===== src/rtl/ahb_calc_pkg.sv =====
// rtl/ahb_calc_pkg.sv - opcodes, FSM encoding and iteration-count helper for the calc engine
package ahb_calc_pkg;

  localparam logic [2:0] OP_ADD = 3'b000;
  localparam logic [2:0] OP_SUB = 3'b001;
  localparam logic [2:0] OP_MUL = 3'b010;
  localparam logic [2:0] OP_DIV = 3'b011;
  localparam logic [2:0] OP_REM = 3'b100;

  localparam logic [1:0] ST_IDLE = 2'd0;
  localparam logic [1:0] ST_CALC = 2'd1;
  localparam logic [1:0] ST_DONE = 2'd2;

  // Divide-by-zero and illegal opcodes resolve at accept, so they take the short path.
  function automatic int iter_count(input logic [2:0] op, input logic b_zero, input int data_w);
    if (op == OP_MUL) return data_w;
    if ((op == OP_DIV || op == OP_REM) && !b_zero) return data_w;
    return 1;
  endfunction

endpackage


===== src/rtl/ahb_calc_iter_div.sv =====
// rtl/ahb_calc_iter_div.sv - restoring divider, one quotient bit per step, MSB first
module ahb_calc_iter_div #(
  parameter int DATA_W = 16
) (
  input  logic              clk_i,
  input  logic              rst_i,
  input  logic              load_i,
  input  logic              step_i,
  input  logic [DATA_W-1:0] dividend_i,
  input  logic [DATA_W-1:0] divisor_i,
  output logic [DATA_W-1:0] quotient_o,
  output logic [DATA_W-1:0] remainder_o
);

  logic [DATA_W:0]   rem_q;
  logic [DATA_W:0]   rem_d;
  logic [DATA_W-1:0] quo_q;
  logic [DATA_W-1:0] quo_d;
  logic [DATA_W+1:0] shifted;
  logic [DATA_W+1:0] ext_div;
  logic              fits;

  // The dividend shifts out of quo_q MSB-first while quotient bits shift in at the LSB.
  always_comb begin
    shifted = {rem_q, quo_q[DATA_W-1]};
    ext_div = {2'b00, divisor_i};
    fits    = (shifted >= ext_div);
    rem_d   = fits ? (DATA_W+1)'(shifted - ext_div) : shifted[DATA_W:0];
    quo_d   = {quo_q[DATA_W-2:0], fits};
  end

  // Outputs are the post-step values so the caller can capture them on the final step edge.
  assign quotient_o  = quo_d;
  assign remainder_o = rem_d[DATA_W-1:0];

  always_ff @(posedge clk_i) begin
    if (rst_i) begin
      rem_q <= '0;
      quo_q <= '0;
    end else if (load_i) begin
      rem_q <= '0;
      quo_q <= dividend_i;
    end else if (step_i) begin
      rem_q <= rem_d;
      quo_q <= quo_d;
    end
  end

endmodule


===== src/rtl/ahb_slave_calc_seq.sv =====
// rtl/ahb_slave_calc_seq.sv - multi-cycle ADD/SUB/MUL/DIV/REM engine with start/busy/done handshake
module ahb_slave_calc_seq
  import ahb_calc_pkg::*;
#(
  parameter  int DATA_W = 16,
  localparam int RES_W  = 2 * DATA_W
) (
  input  logic              clk_i,
  input  logic              rst_i,
  input  logic              enable_i,
  input  logic              start_i,
  input  logic [2:0]        opcode_i,
  input  logic [DATA_W-1:0] operate_a_i,
  input  logic [DATA_W-1:0] operate_b_i,
  output logic              busy_o,
  output logic              done_o,
  output logic              err_o,
  output logic [RES_W-1:0]  operate_res_o
);

  localparam int CNT_W = $clog2(DATA_W + 1);

  logic [1:0]        state;
  logic [CNT_W-1:0]  cnt;
  logic [2:0]        op_q;
  logic [DATA_W-1:0] a_q;
  logic [DATA_W-1:0] b_q;
  logic [DATA_W-1:0] mplier;
  logic [RES_W-1:0]  mcand;
  logic [RES_W-1:0]  acc;
  logic [RES_W-1:0]  acc_nxt;
  logic [RES_W-1:0]  res_nxt;
  logic              err_nxt;
  logic              accept;
  logic              div_step;
  logic              is_divrem;
  logic              b_zero;
  logic [DATA_W-1:0] quo;
  logic [DATA_W-1:0] rem;

  assign accept    = (state == ST_IDLE) && enable_i && start_i;
  assign is_divrem = (op_q == OP_DIV) || (op_q == OP_REM);
  assign b_zero    = (b_q == '0);
  assign div_step  = (state == ST_CALC) && enable_i && is_divrem;
  assign busy_o    = (state == ST_CALC) || (state == ST_DONE);
  assign done_o    = (state == ST_DONE);

  ahb_calc_iter_div #(.DATA_W(DATA_W)) u_div (
    .clk_i       (clk_i),
    .rst_i       (rst_i),
    .load_i      (accept),
    .step_i      (div_step),
    .dividend_i  (operate_a_i),
    .divisor_i   (b_q),
    .quotient_o  (quo),
    .remainder_o (rem)
  );

  assign acc_nxt = mplier[0] ? (acc + mcand) : acc;

  always_comb begin
    res_nxt = '0;
    err_nxt = 1'b0;
    case (op_q)
      OP_ADD: res_nxt = RES_W'(a_q) + RES_W'(b_q);
      OP_SUB: res_nxt = RES_W'(a_q) - RES_W'(b_q);
      OP_MUL: res_nxt = acc_nxt;
      OP_DIV: begin
        res_nxt = b_zero ? RES_W'({DATA_W{1'b1}}) : RES_W'(quo);
        err_nxt = b_zero;
      end
      OP_REM: begin
        res_nxt = b_zero ? RES_W'(a_q) : RES_W'(rem);
        err_nxt = b_zero;
      end
      default: err_nxt = 1'b1;
    endcase
  end

  always_ff @(posedge clk_i) begin
    if (rst_i) begin
      state         <= ST_IDLE;
      cnt           <= '0;
      op_q          <= '0;
      a_q           <= '0;
      b_q           <= '0;
      mcand         <= '0;
      mplier        <= '0;
      acc           <= '0;
      operate_res_o <= '0;
      err_o         <= 1'b0;
    end else if (!enable_i) begin
      state         <= ST_IDLE;
      cnt           <= '0;
      operate_res_o <= '0;
      err_o         <= 1'b0;
    end else begin
      case (state)
        ST_IDLE: begin
          if (start_i) begin
            state  <= ST_CALC;
            op_q   <= opcode_i;
            a_q    <= operate_a_i;
            b_q    <= operate_b_i;
            cnt    <= CNT_W'(iter_count(opcode_i, operate_b_i == '0, DATA_W));
            mcand  <= RES_W'(operate_a_i);
            mplier <= operate_b_i;
            acc    <= '0;
            err_o  <= 1'b0;
          end
        end
        ST_CALC: begin
          cnt    <= cnt - CNT_W'(1);
          mcand  <= mcand << 1;
          mplier <= mplier >> 1;
          acc    <= acc_nxt;
          // Result and error are published only on the final iteration edge.
          if (cnt == CNT_W'(1)) begin
            state         <= ST_DONE;
            operate_res_o <= res_nxt;
            err_o         <= err_nxt;
          end
        end
        ST_DONE: state <= ST_IDLE;
        default: state <= ST_IDLE;
      endcase
    end
  end

endmodule


===== config.mk =====
export PLATFORM = ihp-sg13g2
export DESIGN_NAME = ahb_slave_calc_seq
export DESIGN_NICKNAME = d
export VERILOG_FILES = /design/src/rtl/ahb_calc_pkg.sv /design/src/rtl/ahb_calc_iter_div.sv /design/src/rtl/ahb_slave_calc_seq.sv
export SDC_FILE = /design/constraint.sdc
export NUM_CORES = 1
export LEC_CHECK = 0
export ABC_CLOCK_PERIOD_IN_PS = 2800
export BUFFER_PORTS_ARGS = -buffer_cell sg13g2_buf_1
export CAP_MARGIN = 20
export CORE_MARGIN = 24
export CORE_UTILIZATION = 60
export CTS_BUF_LIST = sg13g2_buf_4 sg13g2_buf_8
export CTS_CLUSTER_DIAMETER = 120
export DETAILED_ROUTE_END_ITERATION = 10
export HOLD_SLACK_MARGIN = 0.02
export PLACE_DENSITY = 0.85
export SLEW_MARGIN = 5
export SYNTH_ARGS = -nofsm -noshare
export SYNTH_HDL_FRONTEND = slang
export SYNTH_SLANG_ARGS = --single-unit

===== constraint.sdc =====
create_clock -name clk_i -period 2.8 [get_ports clk_i]
set_input_delay 0.7 -clock clk_i [delete_from_list [all_inputs] [get_ports clk_i]]
set_output_delay 0.7 -clock clk_i [all_outputs]
set_load 0.03 [all_outputs]

==> flow_metrics.tcl, run 1 <==
set metrics [dict create \
    outcome "finished with violations" \
    violations "fanout limit" \
    crit_start "mcand[1]" \
    place_congestion 0.539 \
    cp_data_arrival_time_ns 2.78 \
    grt_max_degree 17 \
    drc_errors 0 \
    synth.top_cell.area_share_pct 36.9 \
    synthCells 1907 \
    cts_root_buf "buf_8" \
    drt_first_pass_iters 5 \
    num_tap_cells 0 \
    leakage_uw 0.966 \
    synth-seq-area-share_pct 36.9 \
    fin_crit_sh_pct 93.0 \
    core_area_um2 40900 \
    n_antenna_cell 0 \
    area_growth_pct 8.66 \
    dieArea_um2 63500 \
    fin_util_pct 66.4 \
    ant_nets 0 \
    drive_gt1_share_pct 3.05 \
    min-delay-path-class "flip-flop to flip-flop" \
    synth_top_cell_by_area "dfrbpq_1" \
    detail_route.iter0.violations 1133 \
    dr_wl_metal3_um 24100 \
    fin_setup_tns_ns 0 \
    metal4WireLength_um 4360 \
    avgRoutedWirePerCell_um 25.7 \
    wl_metal2_um 26200 \
    nets 2167 \
    slew_violations 0 \
    r2r_start "mcand[1]" \
    tightest_slew_ns 0.653 \
    max_stage_delay_ns 0.25 \
    cts_sinks 188 \
    grt_pass1_vias 12800 \
    clk_latency_ns 0.31 \
    vdd_drop_max_mv 5.50 \
    fillers 2141 \
    fmax_mhz 384 \
    drv_fanout 1 \
    slowest_stage "a221oi_1" \
    grt_setup_unrepaired "false" \
    cts_resized 0 \
    setup.worst_path.class "flip-flop to flip-flop" \
    setup_viol 0 \
    antenna_found_initial 0 \
    ys_ff_latch 188 \
    viasPerCell 6.39 \
    syn_area_um2 25000 \
    ys_top_cells_by_count "nand2_1 (287), a21oi_1 (236), o21ai_1 (203)" \
    synth-warning-count 1 \
    portBuffers 73 \
    synth_cell_types 38 \
    cts_tree "done" \
    path_cells "a22oi_1, or2_1, a221oi_1, o21ai_1, o21ai_1, nand3_1, a22oi_1, nor4_1, nor4_2, a21oi_1, nand3b_1, mux2_1, a21oi_1" \
    p_per_area_nw_per_um2 238 \
    rows 53 \
    initial_core_util_pct 61.1 \
    cp.required_ns 2.97 \
    cap_violations 0 \
    synth.most_common_cell "nand2_1" \
    htree_levels 5 \
    min_from "mplier[12]" \
    grt-ovfl-total 0 \
    critPathBufInv 0 \
    synthFlopType "dfrbpq_1" \
    synth.area.top_cells "dfrbpq_1 (37%), a21oi_1 (8.6%), nand2_1 (8.3%), o21ai_1 (7.4%), buf_1 (5.5%)" \
    numCtsBuffers 49 \
    hold_viol_final 0 \
    crit_family "compound AO/OA/AOI/OAI gates" \
    start_kind "flip-flop" \
    worst-path-max-fanout 5 \
    die_w_um 252 \
    grt_pass1_wl_um 84600 \
    pin_count 74 \
    wl_um 54800 \
    finClkSkew_ns 0.00760 \
    end_kind "flip-flop" \
    vias 13600 \
    slew_headroom_pct 74.0 \
    clk_path_buf_depth 3 \
    syn_area_per_cell_um2 13.1 \
    dp_hpwl_um 43500 \
    die_y_um 252 \
    clkTransAtPathRegs_ns 0.03 \
    fin_crit_ns 2.60 \
    grt_usage_pct 11.0 \
]
==> placed cells by master, fill, tap and decap left out, types with 10 or more instances in the layout <==
cell | synthesis | routed
a221oi_1 | 28 | 28
and2_1 | 35 | 35
buf_8 | 6 | 49
or2_1 | 27 | 27
xnor2_1 | 72 | 72
nand3_1 | 34 | 34
nand4_1 | 16 | 16
nand2_1 | 287 | 287
nand3b_1 | 10 | 10
a21o_1 | 32 | 32
tiehi | 1 | 188
xor2_1 | 38 | 38
nor2_1 | 142 | 142
nand2b_1 | 41 | 41
buf_1 | 190 | 219
nor3_1 | 43 | 43
o21ai_1 | 203 | 203
mux2_1 | 29 | 29
inv_1 | 83 | 87
nor4_1 | 18 | 18
a21oi_1 | 236 | 236
a22oi_1 | 45 | 45
nor2b_1 | 29 | 29
dfrbpq_1 | 188 | 188
==> path summary, 6_finish.rpt <==
check / to / slack [ns] / cells after the start
setup / recovery: acc[31] / 0.20 / 13
hold / removal: mplier[12] / 0.30 / 2
setup reg to reg: acc[31] / 0.20 / 13
hold reg to reg: mplier[12] / 0.30 / 2
==> what timing repair did <==
| action | in CTS | in global routing |
|---|---|---|
| setup buffers | 0 | 6 |
| setup endpoints to repair | 0 | 5 |
| hold buffers | 0 | 0 |
==> tightest hold or removal path, cell delays in order (launching register included) <==
cell,delay [ns]
dfrbpq_1,0.18
a21oi_1,0.06
nor2_1,0.03
==> state kept, by name (all words and copies together), names as in the netlist <==
name,count
acc,32
b_q,16
err_o,1
u_div.quo_q,16
op_q,3
a_q,16
u_div.rem_q,17
operate_res_o,32
mcand,32
mplier,16
state,2
cnt,5
==> power by group <==
part	switching (µW)	internal, µW
Sequential	51.8	3710
Clock	808	1290
Combinational	401	203
==> cell families after synthesis <==
family	share of synthesized area, %
compound gates	21.4
xor+xnor	6.39
buf+inv	9.83
flops	36.9
mux	2.11
other cells	0.0290
simple gates	23.4
==> metal layers <==
layer | GRT usage, % | share of wire (%) | vias to the layer above
Metal1 | - | - | 6754
Metal2 | 27.1 | 48 | 6181
Metal3 | 17.2 | 44 | 663
Metal4 | 0.894 | 7.9 | 13
Metal5 | 0 | 0.15 | -
==> cell type report <==
type	count	area (µm²)	area share [%]
Multi-Input combinational cell	1394	13300	49.0
Sequential cell	188	9210	33.9
Timing Repair Buffer	223	1630	5.99
Tie cell	188	1360	5.03
Clock buffer	49	1160	4.26
Inverter	84	459	1.69
Clock inverter	4	21.8	0.0802
==> stage by stage <==
stage	cells	power, µW	hold WS, ns	area (µm²)	setup slack [ns]
3_5_place_dp	2071	4370	0.299	25900	0.289
2_1_floorplan	2094	4230	0.278	26300	0.735
6_report	2130	6460	0.304	27200	0.196
3_3_place_gp	2071	4350	0.289	25900	0.392
4_1_cts	2124	6450	0.307	27100	0.238
5_1_grt	2130	6650	0.320	27200	0.0101
Note: power is estimated with default switching activity, not from simulation.
==> run 2, diff against run 1 <==
--- a/config.mk
+++ b/config.mk
@@ -9,5 +9,5 @@
 export BUFFER_PORTS_ARGS = -buffer_cell sg13g2_buf_1
 export CAP_MARGIN = 20
-export CORE_MARGIN = 24
+export CORE_MARGIN = 20
 export CORE_UTILIZATION = 60
 export CTS_BUF_LIST = sg13g2_buf_4 sg13g2_buf_8
==> constraint.sdc (replaced) <==
create_clock -name clk_i -period 2.8 [get_ports clk_i]
set_input_delay 0.7 -clock clk_i [delete_from_list [all_inputs] [get_ports clk_i]]
set_output_delay 0.7 -clock clk_i [all_outputs]
set_load 0.05 [all_outputs]
==> run 2 against run 1 <==
Effect of this change:
- the flow still finishes with violations (fanout limit)
- via count increased by 0.62%
- critical path type unchanged
- total power decreased by 0.17%
- core utilization increased by 0.12 points
- largest power group unchanged
- clock skew increased by 0.0017 ns
==> flow_metrics.tcl, run 2 (synthesized netlist as in run 1, its figures left out) <==
set metrics [dict create \
    fmax_mhz 385 \
    htree_levels 5 \
    cts_tree "done" \
    grt_pass1_wl_um 85300 \
    finClkSkew_ns 0.00932 \
    cts_sinks 188 \
    ant_nets 0 \
    fin_crit_ns 2.60 \
    fillers 2098 \
    die_y_um 244 \
    viasPerCell 6.44 \
    end_kind "flip-flop" \
    clk_path_buf_depth 3 \
    dp_hpwl_um 43700 \
    grt-ovfl-total 0 \
    worst-path-max-fanout 7 \
    numCtsBuffers 49 \
    violations "fanout limit" \
    n_antenna_cell 0 \
    grt_max_degree 17 \
    cp_data_arrival_time_ns 2.78 \
    largestRegisters "acc: 32 flops, mcand: 32 flops, operate_res_o: 32 flops" \
    rows 53 \
    cts_root_buf "buf_8" \
    vias 13700 \
    intPower_uw 5200 \
    p_per_area_nw_per_um2 238 \
    min-delay-path-class "flip-flop to flip-flop" \
    clkTransAtPathRegs_ns 0.03 \
    seqPwrFrac_pct 58.3 \
    timing.final.ws_setup_ns 0.201 \
    initial_core_util_pct 61.3 \
    cp.required_ns 2.98 \
    tightest_slew_ns 0.631 \
    swShare_pct 19.4 \
    dr_wl_metal3_um 24100 \
    grt_pass1_vias 13000 \
    hold_viol_final 0 \
    total_power_uw 6450 \
    setup.worst_path.class "flip-flop to flip-flop" \
    num_tap_cells 0 \
    cts_resized 0 \
    ctsHoldBuffers 0 \
    vdd_drop_max_mv 11.1 \
    grt_usage_pct 12.2 \
    pin_count 74 \
    r2r_start "b_q[2]" \
    die_w_um 244 \
    place_congestion 0.543 \
    dieArea_um2 59600 \
    setup_viol 0 \
    avgRoutedWirePerCell_um 25.7 \
    fin_setup_tns_ns 0 \
    post-cts-setup-buffers 0 \
    start_kind "flip-flop" \
    dp_slack_ns 0.283 \
    finalNonFillerCells 2126 \
    drc_errors 0 \
    final_cell_mix "nand2_1 (287), a21oi_1 (236), buf_1 (211)" \
    crit_start "b_q[2]" \
    clk_latency_ns 0.31 \
    drt_first_pass_iters 4 \
    core_area_um2 40800 \
    outcome "finished with violations" \
    leakage_uw 0.971 \
    detail_route.iter0.violations 1131 \
    grt_setup_unrepaired "false" \
    portBuffers 73 \
    metal4WireLength_um 4280 \
    cap_violations 0 \
    nets 2163 \
    clock_power_share_pct 32.4 \
    min_from "mplier[9]" \
    drv_fanout 1 \
    final_common_cell "nand2_1" \
    dpl.cell_count 2073 \
    wl_um 54600 \
    wl_metal2_um 26100 \
    fin_crit_sh_pct 92.8 \
    antenna_found_initial 0 \
    area_growth_pct 8.60 \
    drive_gt1_share_pct 3.25 \
    switchingPower_uw 1250 \
    slew_violations 0 \
    slew_headroom_pct 74.8 \
    power_frac_comb_pct 9.3 \
]
run 2: power by group through the flow:
stage                     clock [µW]  combinational, µW  sequential [µW]
after floorplan                    0                476             3760
after global placement             0                566             3790
after detailed placement           0                581             3790
after CTS                       2100                585             3760
after global routing            2220                666             3770
final                           2090                602             3760
run 2: stage by stage:
stage / util, % / hold WS [ns] / cell area, µm²
final: 66.5 / 0.302 / 27100
after global routing: 66.5 / 0.322 / 27100
after CTS: 66.5 / 0.303 / 27100
after detailed placement: 63.7 / 0.297 / 26000
after global placement: 63.7 / 0.290 / 26000
after floorplan: - / 0.278 / 26300
run 2: routing by layer:
layer	part of all wire (%)	GRT usage, %	vias to the layer above
Metal1	-	-	6744
Metal2	48	30.4	6243
Metal3	44	19.0	689
Metal4	7.8	0.481	20
Metal5	0.21	0	-
run 2: cell type report:
type                            count  area, µm²  share of cell area [%]
Clock buffer                       49       1160                    4.26
Clock inverter                      4       21.8                  0.0802
Inverter                           84        459                    1.69
Multi-Input combinational cell   1394      13300                    49.1
Sequential cell                   188       9210                    33.9
Tie cell                          188       1360                    5.03
Timing Repair Buffer              219       1610                    5.93
run 2: path summary, 6_finish.rpt:
kind	cells past startpoint	end	slack, ns
hold / removal	2	mplier[9]	0.30
setup reg to reg	15	operate_res_o[0]	0.20
hold reg to reg	2	mplier[9]	0.30
setup / recovery	15	operate_res_o[0]	0.20
run 2: critical path, stage by stage (launching register included):
cell and delay (ns):
dfrbpq_1 0.24, inv_2 0.09, a221oi_1 0.11, o21ai_1 0.21
a21oi_1 0.17, nor3_1 0.17, o21ai_1 0.16, nand2_1 0.09
o21ai_1 0.14, o21ai_1 0.33, buf_4 0.22, buf_1 0.14
nand2_1 0.09, xor2_1 0.12, a21o_1 0.12, a21oi_1 0.07
